`src/rtl/ram_block_mover.sv`:
```
// Command-driven FILL / COPY / CHECK initiator for a single-port RAM with combinational read.
// The mem_* outputs are flops loaded from next-state logic, so nothing on the command inputs reaches them combinationally.
module ram_block_mover #(
  parameter int AW = 14,
  parameter int DW = 16
) (
  input  logic          clk,
  input  logic          reset,
  input  logic          start,
  input  logic [1:0]    op,
  input  logic [AW-1:0] src,
  input  logic [AW-1:0] dst,
  input  logic [AW:0]   len,
  input  logic [DW-1:0] pattern,
  output logic          busy,
  output logic          done,
  output logic          err,
  output logic [AW:0]   mism_cnt,
  output logic [AW-1:0] mem_add,
  output logic [DW-1:0] mem_in,
  output logic          mem_load,
  input  logic [DW-1:0] mem_out
);

  typedef enum logic [2:0] {S_IDLE, S_FILL, S_CRD, S_CWR, S_CHK, S_DONE} state_t;

  state_t        state_q, state_d;
  logic [AW-1:0] src_q, src_d, dst_q, dst_d;
  logic [AW:0]   len_q, len_d, i_q, i_d, mism_q, mism_d;
  logic [DW-1:0] pat_q, pat_d;
  logic          busy_q, busy_d, done_q, done_d, err_q, err_d;
  logic [AW-1:0] mem_add_q, mem_add_d;
  logic [DW-1:0] mem_in_q, mem_in_d;
  logic          mem_load_q, mem_load_d;
  logic [AW:0]   i_nx;
  logic          last;

  // i counts words already completed; last means the word now finishing is the final one.
  assign i_nx = i_q + (AW+1)'(1);
  assign last = (i_nx == len_q);

  always_comb begin
    state_d    = state_q;
    src_d      = src_q;
    dst_d      = dst_q;
    len_d      = len_q;
    pat_d      = pat_q;
    i_d        = i_q;
    busy_d     = busy_q;
    done_d     = 1'b0;
    err_d      = err_q;
    mism_d     = mism_q;
    mem_add_d  = '0;
    mem_in_d   = '0;
    mem_load_d = 1'b0;
    case (state_q)
      S_IDLE: begin
        if (start) begin
          src_d  = src;
          dst_d  = dst;
          len_d  = len;
          pat_d  = pattern;
          i_d    = '0;
          err_d  = 1'b0;
          mism_d = '0;
          if (len == '0 || op == 2'b11) begin
            state_d = S_DONE;
            done_d  = 1'b1;
            busy_d  = 1'b0;
            err_d   = (op == 2'b11);
          end else begin
            busy_d = 1'b1;
            case (op)
              2'b00: begin
                state_d    = S_FILL;
                mem_add_d  = dst;
                mem_in_d   = pattern;
                mem_load_d = 1'b1;
              end
              2'b01: begin
                state_d   = S_CRD;
                mem_add_d = src;
              end
              default: begin
                state_d   = S_CHK;
                mem_add_d = dst;
              end
            endcase
          end
        end
      end
      S_FILL: begin
        i_d = i_nx;
        if (last) begin
          state_d = S_DONE;
          done_d  = 1'b1;
          busy_d  = 1'b0;
        end else begin
          mem_add_d  = dst_q + i_nx[AW-1:0];
          mem_in_d   = pat_q;
          mem_load_d = 1'b1;
        end
      end
      S_CRD: begin
        // The write-data flop doubles as the copy buffer.
        state_d    = S_CWR;
        mem_add_d  = dst_q + i_q[AW-1:0];
        mem_in_d   = mem_out;
        mem_load_d = 1'b1;
      end
      S_CWR: begin
        i_d = i_nx;
        if (last) begin
          state_d = S_DONE;
          done_d  = 1'b1;
          busy_d  = 1'b0;
        end else begin
          state_d   = S_CRD;
          mem_add_d = src_q + i_nx[AW-1:0];
        end
      end
      S_CHK: begin
        if (mem_out != pat_q) mism_d = mism_q + (AW+1)'(1);
        i_d = i_nx;
        if (last) begin
          state_d = S_DONE;
          done_d  = 1'b1;
          busy_d  = 1'b0;
        end else begin
          mem_add_d = dst_q + i_nx[AW-1:0];
        end
      end
      S_DONE: state_d = S_IDLE;
      default: state_d = S_IDLE;
    endcase
  end

  always_ff @(posedge clk or posedge reset) begin
    if (reset) begin
      state_q    <= S_IDLE;
      src_q      <= '0;
      dst_q      <= '0;
      len_q      <= '0;
      pat_q      <= '0;
      i_q        <= '0;
      busy_q     <= 1'b0;
      done_q     <= 1'b0;
      err_q      <= 1'b0;
      mism_q     <= '0;
      mem_add_q  <= '0;
      mem_in_q   <= '0;
      mem_load_q <= 1'b0;
    end else begin
      state_q    <= state_d;
      src_q      <= src_d;
      dst_q      <= dst_d;
      len_q      <= len_d;
      pat_q      <= pat_d;
      i_q        <= i_d;
      busy_q     <= busy_d;
      done_q     <= done_d;
      err_q      <= err_d;
      mism_q     <= mism_d;
      mem_add_q  <= mem_add_d;
      mem_in_q   <= mem_in_d;
      mem_load_q <= mem_load_d;
    end
  end

  assign busy     = busy_q;
  assign done     = done_q;
  assign err      = err_q;
  assign mism_cnt = mism_q;
  assign mem_add  = mem_add_q;
  assign mem_in   = mem_in_q;
  assign mem_load = mem_load_q;

endmodule

```
`config.mk`:
```
export PLATFORM = ihp-sg13g2
export DESIGN_NAME = ram_block_mover
export DESIGN_NICKNAME = d
export VERILOG_FILES = /design/src/rtl/ram_block_mover.sv
export SDC_FILE = /design/constraint.sdc
export NUM_CORES = 1
export LEC_CHECK = 0
export BUFFER_PORTS_ARGS = -buffer_cell sg13g2_buf_2
export CORE_ASPECT_RATIO = 1.5
export CORE_MARGIN = 20
export CORE_UTILIZATION = 63
export DETAILED_ROUTE_END_ITERATION = 16
export PLACE_DENSITY = 0.88
export SYNTH_ARGS = -nofsm -noshare
export SYNTH_HDL_FRONTEND = slang
export SYNTH_SLANG_ARGS = --single-unit
```
`constraint.sdc`:
```
create_clock -name clk -period 6.8 [get_ports clk]
set_clock_uncertainty 0.15 [all_clocks]
set_input_delay 0.68 -clock clk [delete_from_list [all_inputs] [get_ports clk]]
set_output_delay 0.68 -clock clk [all_outputs]
set_load 0.02 [all_outputs]
```
* Word-level counts from Yosys, hierarchy flattened
Index checks and enable logic that the tools add are counted.
** Word-level totals
- Latch bits :: 0
- Memories :: 0
- Memory bits (read-only) :: 0
- Flip-flop bits (word level) :: 126
- Word-level logic and storage cells :: 78
- Bits in writable memories :: 0
** Operators by class
- Add/sub/neg operators :: 5
- Div/mod/pow operators :: 0
- Reductions and logical operators :: 13
- Shifts and indexed selects :: 0
- Order comparisons :: 0
- Bitwise operators :: 0
- Eq/ne operators :: 12
- Muxes and demuxes :: 35
- $mul :: 0
** Operator list (number)
- $mux W14 :: 5
- $mux W16 :: 4
- $pmux W15 S2 :: 2
- $pmux W14 S4 :: 1
- $pmux W16 S3 :: 1
- $add A14 B14 Y14 :: 3
- $add A15 B1 Y15 const B :: 2
- $mux W15 :: 2
- $ne A16 B16 Y1 :: 1
- $eq A15 B15 Y1 :: 1
- $logic_not A15 Y1 :: 1
- $mux W3 :: 4
- $pmux W3 S4 :: 1
- $mux W1 :: 11
- $eq A3 B2 Y1 const B :: 2
- $pmux W3 S2 :: 1
- $reduce_and A2 Y1 :: 3
- $reduce_and A3 Y1 :: 2
- $ne A2 B1 Y1 const B :: 2
- $ne A2 B2 Y1 const B :: 2
- $pmux W1 S2 :: 2
- $reduce_bool A2 Y1 :: 2
- $eq A3 B1 Y1 const B :: 1
- $eq A3 B3 Y1 const B :: 1
- other kinds (8) :: 8

* Depth between registers and ports, before layout
Gate-level depths: netlist (run 1).
- Word-level depth :: 5
- Depth in mapped cells :: 16
- Mapped depth without buffers :: 11

* Least setup slack after synthesis (run 1)
Ideal clock, no wire load.
- Path type :: reg2reg
- From :: register i_q[2]
- To :: register mem_add_q[13], in the netlist mem_add[13]
- Data arrival time :: 1.948 ns
- Path slack :: 4.574 ns
- Clock period less this slack :: 2.226 ns
- Buffers on the path :: 4
- Stages on the path, launching flop included :: 16
- Library setup time :: 0.129 ns
- Required time :: 6.521 ns
- Path through :: dfrbpq_1 > buf_16 > and3_2 > buf_8 > a221oi_1 > a21oi_1 > or4_1 > buf_4 > a221oi_1 > buf_2 > a21o_1 > nand4_1 > a221oi_1 > a21oi_1 > nor4_2 > nand3_1
** Between the ends
- Cells in the longest elaborated chain, start to end :: 4
- Elaborated cells on any way between the ends :: 8
- Classes of those cells :: add/sub (4); eq/ne (1); mux (3)
** RTL lines
- from (decl) :: RTL line 29 : logic [AW:0] len_q, len_d, i_q, i_d, mism_q, mism_d;
- from (signal assigned) :: RTL line 159 : i_q <= i_d;
- $add A15 B1 Y15 :: RTL line 39 : assign i_nx = i_q + (AW+1)'(1);
- $add A14 B14 Y14 (tied with other cells) :: RTL line 119 : mem_add_d = src_q + i_nx[AW-1:0];
- $mux W14, on equally long branches :: RTL line 113, 94, 125
- $pmux W14 S4 * :: RTL line 56 : case (state_q)
- net mem_add_d[13] :: RTL line 32 : logic [AW-1:0] mem_add_q, mem_add_d;
- to (signal assigned) :: RTL line 164 : mem_add_q <= mem_add_d;
- to (decl) :: RTL line 32
Mark *: on every way through the listed nets, which the timed path passes. The rest lies on a longest branch.
A chain may end at the register's enable or synchronous reset.

* Final worst setup path (run 1)
- From :: register i_q[0]
- To :: register mem_in_q[6], in the netlist mem_in[6]
** Between the ends
- Cells in the longest elaborated chain, start to end :: 4
** RTL lines
- $add A15 B1 Y15 :: RTL line 39
- $eq A15 B15 Y1 :: RTL line 40 : assign last = (i_nx == len_q);
- $mux W16 :: RTL line 94 : if (last) begin
- $pmux W16 S3 :: RTL line 56
- net mem_in_d[6] :: RTL line 33 : logic [DW-1:0] mem_in_q, mem_in_d;
- to (signal assigned) :: RTL line 165 : mem_in_q <= mem_in_d;
- to (decl) :: RTL line 33
The timed path passes the listed nets, and every way through them passes these cells.

==> results of run 1 <==
where the power goes:
group / switching [W] / internal (W)
logic: 0.000727 / 0.000536
clock network: 0.000282 / 0.000697
registers: 0.000162 / 0.00143
cells by family (layout without fill, tap and decap cells):
| logic type | Yosys count | in the layout | synth area share (%) |
|---|---|---|---|
| AO/OA/AOI/OAI | 243 | 243 | 16.1 |
| XOR/XNOR | 110 | 110 | 10.6 |
| buffers and inverters | 134 | 309 | 6.97 |
| flip-flops | 126 | 126 | 41.1 |
| multiplexers | 47 | 47 | 5.68 |
| AND/OR/NAND/NOR | 343 | 343 | 19.5 |
sequential cells by signal, indices dropped and copies added, names as in the netlist:
name and cells:
mem_in 16, pat_q 16, i_q 15, len_q 15, mism_cnt 15, dst_q 14, mem_add 14, src_q 14
state_q 3, busy 1, done 1, err 1, mem_load 1
placed cells by master (no fill, tap or decap), types with 4 or more instances in the layout:
cell type / count
buf_2: 128
dfrbpq_1: 126
o21ai_1: 119
nand2_1: 104
nor2_1: 86
xnor2_1: 81
buf_1: 81
a21oi_1: 53
inv_1: 51
mux2_1: 47
a22oi_1: 38
buf_8: 33
nand3_1: 29
xor2_1: 29
nor3_1: 21
nand4_1: 20
nor2b_1: 19
a21o_1: 19
and2_1: 16
buf_16: 16
a221oi_1: 14
nand2b_1: 13
nor4_1: 10
nand3b_1: 7
and3_1: 4
final cells by class:
cell class	count	area, sq um	area share (%)
clock buffer	49	1500	8.59
multi-input combinational	743	7800	44.6
timing repair buffer	209	1750	9.99
sequential	126	6170	35.3
inverter	49	267	1.52
clock inverter	2	10.9	0.0622
path summary, 6_finish.rpt:
kind,startpoint,endpoint,slack [ns],cells past startpoint
hold reg to reg,err,err,0.15,2
hold / removal,err,err,0.15,2
setup reg to reg,i_q[0],mem_in[6],3.92,13
setup / recovery,i_q[0],mem_in[6],3.92,13
max in group asynchronous,reset,src_q[10],4.93,7
min in group asynchronous,reset,len_q[6],0.50,2
worst register-to-register path: stages, from the launching register on:
cell      delay, ns
dfrbpq_1       0.18
buf_1          0.15
and3_2         0.22
buf_1          0.19
a21oi_1        0.14
or3_1          0.17
a221oi_1       0.20
nand4_1        0.16
or4_1          0.28
and2_1         0.23
nand2_1        0.20
buf_1          0.19
buf_1          0.22
o21ai_1        0.09
stage by stage:
step           hold slack [ns]  total power (W)  utilization, %  worst slack (ns)
2_1_floorplan            0.133          0.00253               -              3.61
3_3_place_gp             0.136          0.00278            68.6              4.06
3_5_place_dp             0.140          0.00282            68.6              4.01
4_1_cts                  0.148          0.00381            75.2              3.99
5_1_grt                  0.170          0.00401            75.2              3.73
6_report                 0.152          0.00383            75.2              3.92
routing by layer:
layer	vias up	global-route usage [%]	part of all wire [%]	wire, microns
Metal5	-	0	0.14	49
Metal4	4	0.714	9.0	3040
Metal3	475	17.0	42	14100
Metal2	3715	32.3	49	16700
Metal1	3888	-	-	-
==> metrics.txt, run 1 <==
DRC violations left=0; period utilization=42.3%; Ports=129; GR Util All Layers=12.0%; Avg Inst Size Synth=15.0 sq um; Routed WL per cell=28.7 microns; critical path peak fanout=8; Fill cells=1011; n_taps=0; P&R area growth vs syn=16.5%; Num CTS Buffers=49; share of cells above drive strength 1=15.3%; max-fanout violation count=1; Starting Density=64.5%; worst relative slew slack=75.4%; Slowest cell on crit path=or4_1; Syn Nets=1083; Vias=8082; Cells after Synth=1003; cell taking the most area after synthesis=dfrbpq_1; Bufs on Longest Clock Path=3; CTS tree=done; antenna violations before repair=0; Crit Path Category=register to register; power density over the cells=219 mW/mm^2; Static Leakage=489 nW; top cell type's share of synthesized area=41.1%; Core Region=0.0233 sq mm; top cells by area, synth=dfrbpq_1, xnor2_1, o21ai_1; Seq/Total Area, Yosys=41.1%; Post-synth top flop=dfrbpq_1; max-cap violations=0; Largest stage delay, worst path=0.28 ns; first-pass GRT wire length=52000 microns; largest net degree at the start of global routing=17; CTS Hold Buffers Added=0; Slew Limit Fails=0; postcts setup bufs=0; VDD IR-drop max=5.13 mV; critical path, cell by cell=buf_1 -> and3_2 -> buf_1 -> a21oi_1 -> or3_1 -> a221oi_1 -> nand4_1 -> or4_1 -> and2_1 -> nand2_1 -> buf_1 -> buf_1 -> o21ai_1; IO Port Bufs=128; RePlAce Congestion=0.578; Top Family by Delay on Critical Path=simple AND/OR/NAND/NOR gates; 1st-pass router iterations=4; unrepaired setup endpoints after global routing=no; status=complete, but fails checks; FMAX=0.347 GHz; clk root buf=buf_8; final setup fails=0; most frequent CP cell=buf_1; WP data arrival=2.97 ns; failing checks=max-fanout violations; placed instance area=0.0160 sq mm; clk sink count=126; critical path startpoint category=register; Overflow after GRT=0; Die Y=229 microns; Synthesis Warnings=1; worst min-delay path class=register to register; Post-CTS Resized=0; vias in the first global route=7526; Reg clk slew, reported paths=0.02 ns; 1st-iter DRT viols=624; final std cell area, no fill=0.0175 sq mm; most common cell in the netlist=dfrbpq_1; flops & latches, synth=126; CP Capture Type=register; final wirelength=33900 microns; ANT cells=0; CP Data Required Time=6.89 ns; Die Width=166 microns; worst-skew pair later-pin latency=0.37 ns; worst slew pin tran=0.617 ns; Synth cell types=32; final non-filler cell total=1178; Placed Cells=1127; Synth top cells by count=dfrbpq_1, o21ai_1, nand2_1; Routed Antenna Nets=0; Post-Syn Area=0.0150 sq mm; row count=49; via/cell ratio=6.86; Die Area=0.0381 sq mm; Final Hold Vio Count=0; fin crit period=2.88 ns; setup_tns=0 ns; post-detail-place hpwl=26300 microns; WP buf/inv=4; Layout Nets=1258; H-tree depth=5
(Power assumes the default switching activity.)
==> inputs of run 2 (changes only) <==
--- a/config.mk
+++ b/config.mk
@@ -8,9 +8,9 @@
 export BUFFER_PORTS_ARGS = -buffer_cell sg13g2_buf_2
 export CORE_ASPECT_RATIO = 1.5
 export CORE_MARGIN = 20
-export CORE_UTILIZATION = 63
+export CORE_UTILIZATION = 59
 export DETAILED_ROUTE_END_ITERATION = 16
-export PLACE_DENSITY = 0.88
+export PLACE_DENSITY = 0.83
 export SYNTH_ARGS = -nofsm -noshare
 export SYNTH_HDL_FRONTEND = slang
 export SYNTH_SLANG_ARGS = --single-unit
==> constraint.sdc (replaced) <==
create_clock -name clk -period 3.01 [get_ports clk]
set_clock_uncertainty 0.15 [all_clocks]
set_input_delay 0.301 -clock clk [delete_from_list [all_inputs] [get_ports clk]]
set_output_delay 0.301 -clock clk [all_outputs]
set_load 0.02 [all_outputs]
==> run 2 against run 1 <==
  * The run still ends with max-fanout violations unresolved
  * Register-to-register slack got worse by 3.7 ns
  * Sequential cell count stayed put
  * Combinational power grew 130%
  * Count of clock-buffer cells in the layout is the same
  * Hold slack got worse by 0.13 ns
  * Sequential power rose by 130%
  * Non-clock buffer count is 75 higher
  * Via count rose by 4.9%
  * Critical path type unchanged
==> metrics.txt, run 2 (same netlist as run 1, synthesis figures left out) <==
Hold Path Stages=3 (+1); Vias=8480 (+4.9%); Static Leakage=524 nW (+7.3%); Num CTS Buffers=49 (unchanged); critical path peak fanout=7 (-1); clock group share of total power=25.4% (-0.2 points); Switch Pwr=0.00268 W (+130%); Placed Cells=1133 (+0.53%); ANT cells=0 (unchanged); CTS tree=done; row count=50 (+2.0%); n_taps=0 (unchanged); worst relative slew slack=75.2% (-0.18 points); Starting Density=61.1% (-3.4 points); Die Y=235 microns (+2.8%); commonest non-fill, non-tap cell in the layout=buf_2; Die Width=170 microns (+2.5%); r2r endpoint=mem_add[11]; Hold Startpoint=start; antenna violations before repair=0 (unchanged); first-pass GRT wire length=55400 microns (+6.5%); Switching Share=30.6% (+0.059 points); reg-to-reg slack, setup=0.27 ns (-3.65 ns); Routed WL per cell=29.1 microns (+1.1%); Routed Antenna Nets=0 (unchanged); CP Launch Point=i_q[2]; final setup fails=0 (unchanged); post-detail-place hpwl=26200 microns (-0.71%); GR Util All Layers=12.2% (+0.25 points); H-tree depth=5 (unchanged); worst-skew pair later-pin latency=0.37 ns (about the same); power density over the cells=468 mW/mm^2 (+110%); final wirelength=36400 microns (+7.6%); worst slew pin tran=0.621 ns (+0.00452 ns); status=complete, but fails checks; largest net degree at the start of global routing=17 (unchanged); Flop pwr share=41.1% (-0.4 points); cell internal pwr=0.00606 W (+130%); fin crit period=2.74 ns (-0.137 ns); VDD IR-drop max=5.60 mV (+9.2%); 1st-iter DRT viols=752 (+21%); R2R Path Start=i_q[2]; worst min-delay path class=primary input to register; Setup WS pre-CTS=0.391 ns (-3.62 ns); CTS Hold Buffers Added=69 (+69); critical path startpoint category=register; P&R area growth vs syn=24.3%; CP Data Required Time=3.09 ns (-3.80 ns); FMAX=0.365 GHz (+5.0%); failing checks=max-fanout violations; Storage cell area=0.00617 sq mm (unchanged); Crit Path Category=register to register; clk root buf=buf_8; Die Area=0.0401 sq mm (+5.4%); CP Capture Type=register; share of cells above drive strength 1=14.4% (-0.83 points); Ports=129 (unchanged); vias in the first global route=7892 (+4.9%); Post-CTS Resized=0 (unchanged); Final Hold Vio Count=0 (unchanged); RePlAce Congestion=0.583 (+0.85%); Layout Nets=1333 (+6.0%); Tot Pwr=0.00873 W (+130%); max-fanout violation count=1 (unchanged); Overflow after GRT=0 (unchanged); Worst Hold Endpoint=state_q[0]; placed instance area=0.0160 sq mm (+0.28%); max-cap violations=0 (unchanged); WP data arrival=2.82 ns (-0.15 ns); Core Region=0.0246 sq mm (+5.5%); IO Port Bufs=128 (unchanged); unrepaired setup endpoints after global routing=no; postcts setup bufs=0 (unchanged); clk sink count=126 (unchanged); setup_tns=0 ns (unchanged); area occupied by multi-input gates=0.00780 sq mm (unchanged); Bufs on Longest Clock Path=3 (unchanged); 1st-pass router iterations=5 (+1); via/cell ratio=6.77 (-1.4%); period utilization=91.1% (+49 points); Combinational Power Share=33.5% (+0.5 points); DRC violations left=0 (unchanged); Slew Limit Fails=0 (unchanged); worst-case reg-to-reg path depth=12 (-1); final non-filler cell total=1253 (+6.4%); Reg clk slew, reported paths=0.03 ns (about the same); final worst-path setup slack=0.268 ns (-3.65 ns); most frequent cells in the layout=buf_2, dfrbpq_1, o21ai_1; Fill cells=1022 (+1.1%); final std cell area, no fill=0.0187 sq mm (+6.7%)
[run 2: cell types whose count changed in the layout (fill, tap and decap cells not counted)]
cell | before | now
dlygate4sd3_1 | 0 | 69
buf_2 | 128 | 129
buf_1 | 81 | 86
[run 2: layout make-up]
type | count | share of cell area [%]
Timing Repair Buffer | 284 | 15.6
Inverter | 49 | 1.43
Multi-Input combinational cell | 743 | 41.8
Clock inverter | 2 | 0.0583
Clock buffer | 49 | 8.05
Sequential cell | 126 | 33.0
[run 2: metrics by stage]
| step | util [%] | hold WS [ns] |
|---|---|---|
| after CTS | 76.0 | 0.000515 |
| final | 76.0 | 0.0173 |
| after global routing | 76.0 | 0.00506 |
| after global placement | 65.2 | 0.124 |
| after detailed placement | 65.2 | 0.133 |
| after floorplan | - | 0.133 |
[run 2: worst max path at each step]
stage	cells past startpoint	end
2_1_floorplan	1	busy
3_3_place_gp	12	mem_in[10]
3_5_place_dp	10	mem_in[13]
4_1_cts	12	mem_add[11]
5_1_grt	12	mem_add[11]
6_report	12	mem_add[11]
[run 2: per-layer routing]
| layer | share of wire [%] | vias up | wire, microns | track usage [%] |
|---|---|---|---|---|
| Metal1 | - | 4037 | - | - |
| Metal2 | 50 | 3911 | 18300 | 33.8 |
| Metal3 | 39 | 524 | 14300 | 16.5 |
| Metal4 | 10 | 8 | 3760 | 0.886 |
| Metal5 | 0.13 | - | 47 | 0 |
[run 2: power by group through the flow]
| stage | combinational (W) | sequential [W] | clock (W) |
|---|---|---|---|
| after floorplan | 0.00218 | 0.00353 | 0 |
| after global placement | 0.00272 | 0.00357 | 0 |
| after detailed placement | 0.00278 | 0.00359 | 0 |
| after CTS | 0.00287 | 0.00358 | 0.00223 |
| after global routing | 0.00319 | 0.00364 | 0.00232 |
| final | 0.00293 | 0.00359 | 0.00222 |
[run 2: worst max-delay path: stages, from the launching register on]
cell      delay (ns)
dfrbpq_1        0.24
buf_1           0.17
a21oi_1         0.13
a221oi_1        0.28
a21o_1          0.25
nand3_1         0.24
a22oi_1         0.20
a21oi_1         0.20
nor4_1          0.20
nor3_1          0.16
o21ai_1         0.15
a21o_1          0.13
nand4_1         0.11
==> inputs of run 3 (changes only) <==
==> constraint.sdc (replaced) <==
create_clock -name clk -period 2.7 [get_ports clk]
set_clock_uncertainty 0.15 [all_clocks]
set_input_delay 0.27 -clock clk [delete_from_list [all_inputs] [get_ports clk]]
set_output_delay 0.27 -clock clk [all_outputs]
set_load 0.02 [all_outputs]
==> run 3 against run 2 <==
  * The flow still finishes with violations (max-fanout violations)
  * Core utilization increased by 1.7 points
  * Via count increased by 2.2%
  * Count of clock-buffer cells in the layout unchanged
  * Critical path type unchanged
==> metrics.txt, run 3 (same netlist as run 1, synthesis figures left out) <==
power density over the cells=520 mW/mm^2 (+11%); Crit Path Category=register to register; Routed Antenna Nets=0 (unchanged); 1st-iter DRT viols=794 (+5.6%); Routed WL per cell=30.4 microns (+4.5%); placed instance area=0.0162 sq mm (+0.89%); vias in the first global route=8123 (+2.9%); Slowest cell on crit path=or4_1; worst min-delay path class=primary input to register; setup_tns=0 ns (unchanged); IO Port Bufs=128 (unchanged); ANT cells=0 (unchanged); share of cells above drive strength 1=15.0% (+0.56 points); Setup WS pre-CTS=0.0751 ns (-0.316 ns); Final Hold Vio Count=0 (unchanged); DRC violations left=0 (unchanged); Ports=129 (unchanged); RePlAce Congestion=0.579 (-0.72%); most frequent cells in the layout=buf_2, dfrbpq_1, o21ai_1; Die Y=235 microns (unchanged); Num CTS Buffers=49 (unchanged); Combinational Power Share=34.6% (+1.1 points); WP buf/inv=3 (+2); status=complete, but fails checks; Slew Limit Fails=0 (unchanged); Bufs on Longest Clock Path=3 (unchanged); period utilization=95.5% (+4.4 points); final std cell area, no fill=0.0191 sq mm (+2.2%); R2R Path Start=i_q[0]; P&R area growth vs syn=27.1%; clock group share of total power=25.1% (-0.3 points); WP data arrival=2.67 ns (-0.15 ns); GR Util All Layers=13.1% (+0.83 points); reg-to-reg slack, setup=0.12 ns (-0.15 ns); critical path peak fanout=6 (-1); Top Family by Delay on Critical Path=simple AND/OR/NAND/NOR gates; CP Launch Point=i_q[0]; Flop pwr share=40.3% (-0.8 points); first-pass GRT wire length=58700 microns (+5.8%); cell internal pwr=0.00683 W (+13%); Vias=8670 (+2.2%); max-fanout violation count=1 (unchanged); worst slew pin tran=0.733 ns (+0.112 ns); post-detail-place hpwl=26700 microns (+1.9%); FMAX=0.388 GHz (+6.3%); Reg clk slew, reported paths=0.03 ns (about the same); final setup fails=0 (unchanged); n_taps=0 (unchanged); most frequent CP cell=buf_1; final wirelength=39000 microns (+7.2%); fin crit period=2.58 ns (-0.163 ns); via/cell ratio=6.74 (-0.38%); critical path startpoint category=register; Switch Pwr=0.00309 W (+16%); Starting Density=61.1% (unchanged); worst relative slew slack=70.8% (-4.5 points); Core Region=0.0246 sq mm (unchanged); end-of-flow core utilization=77.7% (+1.7 points); Die Area=0.0401 sq mm (unchanged); max-cap violations=0 (unchanged); H-tree depth=5 (unchanged); largest net degree at the start of global routing=17 (unchanged); antenna violations before repair=0 (unchanged); clk sink count=126 (unchanged); Fill cells=960 (-6.1%); clk root buf=buf_8; CP Data Required Time=2.79 ns (-0.30 ns); CP Capture Type=register; failing checks=max-fanout violations; Hold Startpoint=op[1]; Placed Cells=1148 (+1.3%); Layout Nets=1366 (+2.5%); Overflow after GRT=0 (unchanged); commonest non-fill, non-tap cell in the layout=buf_2; unrepaired setup endpoints after global routing=yes; Largest stage delay, worst path=0.27 ns (about the same); 1st-pass router iterations=5 (unchanged); Die Width=170 microns (unchanged); VDD IR-drop max=11.6 mV (+110%); Switching Share=31.2% (+0.52 points); worst-skew pair later-pin latency=0.37 ns (about the same); CTS tree=done; final worst-path setup slack=0.120 ns (-0.147 ns); row count=50 (unchanged); final non-filler cell total=1286 (+2.6%); Static Leakage=512 nW (-2.3%); critical path, cell by cell=buf_1 -> and3_2 -> buf_1 -> a21oi_1 -> or3_1 -> a221oi_1 -> nand4_1 -> or4_1 -> and2_1 -> buf_1 -> a21oi_1 -> o21ai_1 -> nor2b_1 -> o21ai_1
run 3: cell type report:
cell class / count / area (sq um) / share of cell area (%)
multi-input combinational: 743 / 7830 / 41.0
timing repair buffer: 317 / 3310 / 17.3
clock buffer: 49 / 1500 / 7.88
inverter: 49 / 269 / 1.41
clock inverter: 2 / 10.9 / 0.0570
sequential: 126 / 6170 / 32.3
run 3: layer usage:
metal,track usage (%),vias to the layer above,routed length (microns)
Metal5,0,-,7
Metal4,1.72,6,4360
Metal3,17.2,555,15100
Metal2,35.8,4010,19600
Metal1,-,4099,-
run 3: timing repair:
action,CTS,global route
setup endpoints to repair,0,25
endpoints found under the hold margin,79,0
resized for setup,0,7
setup buffers,0,8
hold buffers,79,0
run 3: power by group through the flow:
stage | Clock (W) | Combinational, W | Sequential, W
floorplan | 0 | 0.00243 | 0.00392
global placement | 0 | 0.00311 | 0.00397
detailed placement | 0 | 0.00320 | 0.00399
CTS | 0.00247 | 0.00330 | 0.00398
global route | 0.00259 | 0.00371 | 0.00406
finish | 0.00249 | 0.00343 | 0.00400
run 3: path summary, 6_finish.rpt:
check	endpoint	cells past startpoint
max	mem_add[1]	14
min	state_q[1]	4
max reg2reg	mem_add[1]	14
min reg2reg	busy	2
max in group asynchronous	dst_q[0]	6
min in group asynchronous	src_q[6]	3
run 3: per-stage QoR:
| stage | hold WS [ns] | total power [W] |
|---|---|---|
| 6_report | 0.102 | 0.00993 |
| 5_1_grt | 0.112 | 0.0104 |
| 4_1_cts | 0.0831 | 0.00975 |
| 3_5_place_dp | 0.138 | 0.00719 |
| 3_3_place_gp | 0.126 | 0.00708 |
| 2_1_floorplan | 0.133 | 0.00635 |
run 3: worst min-delay path, delay by kind of cell:
kind,cells,cell delay (ns)
and+or+nand+nor,2,0.15
buffers and inverters,1,0.07
AOI/OAI and AO/OA,1,0.07
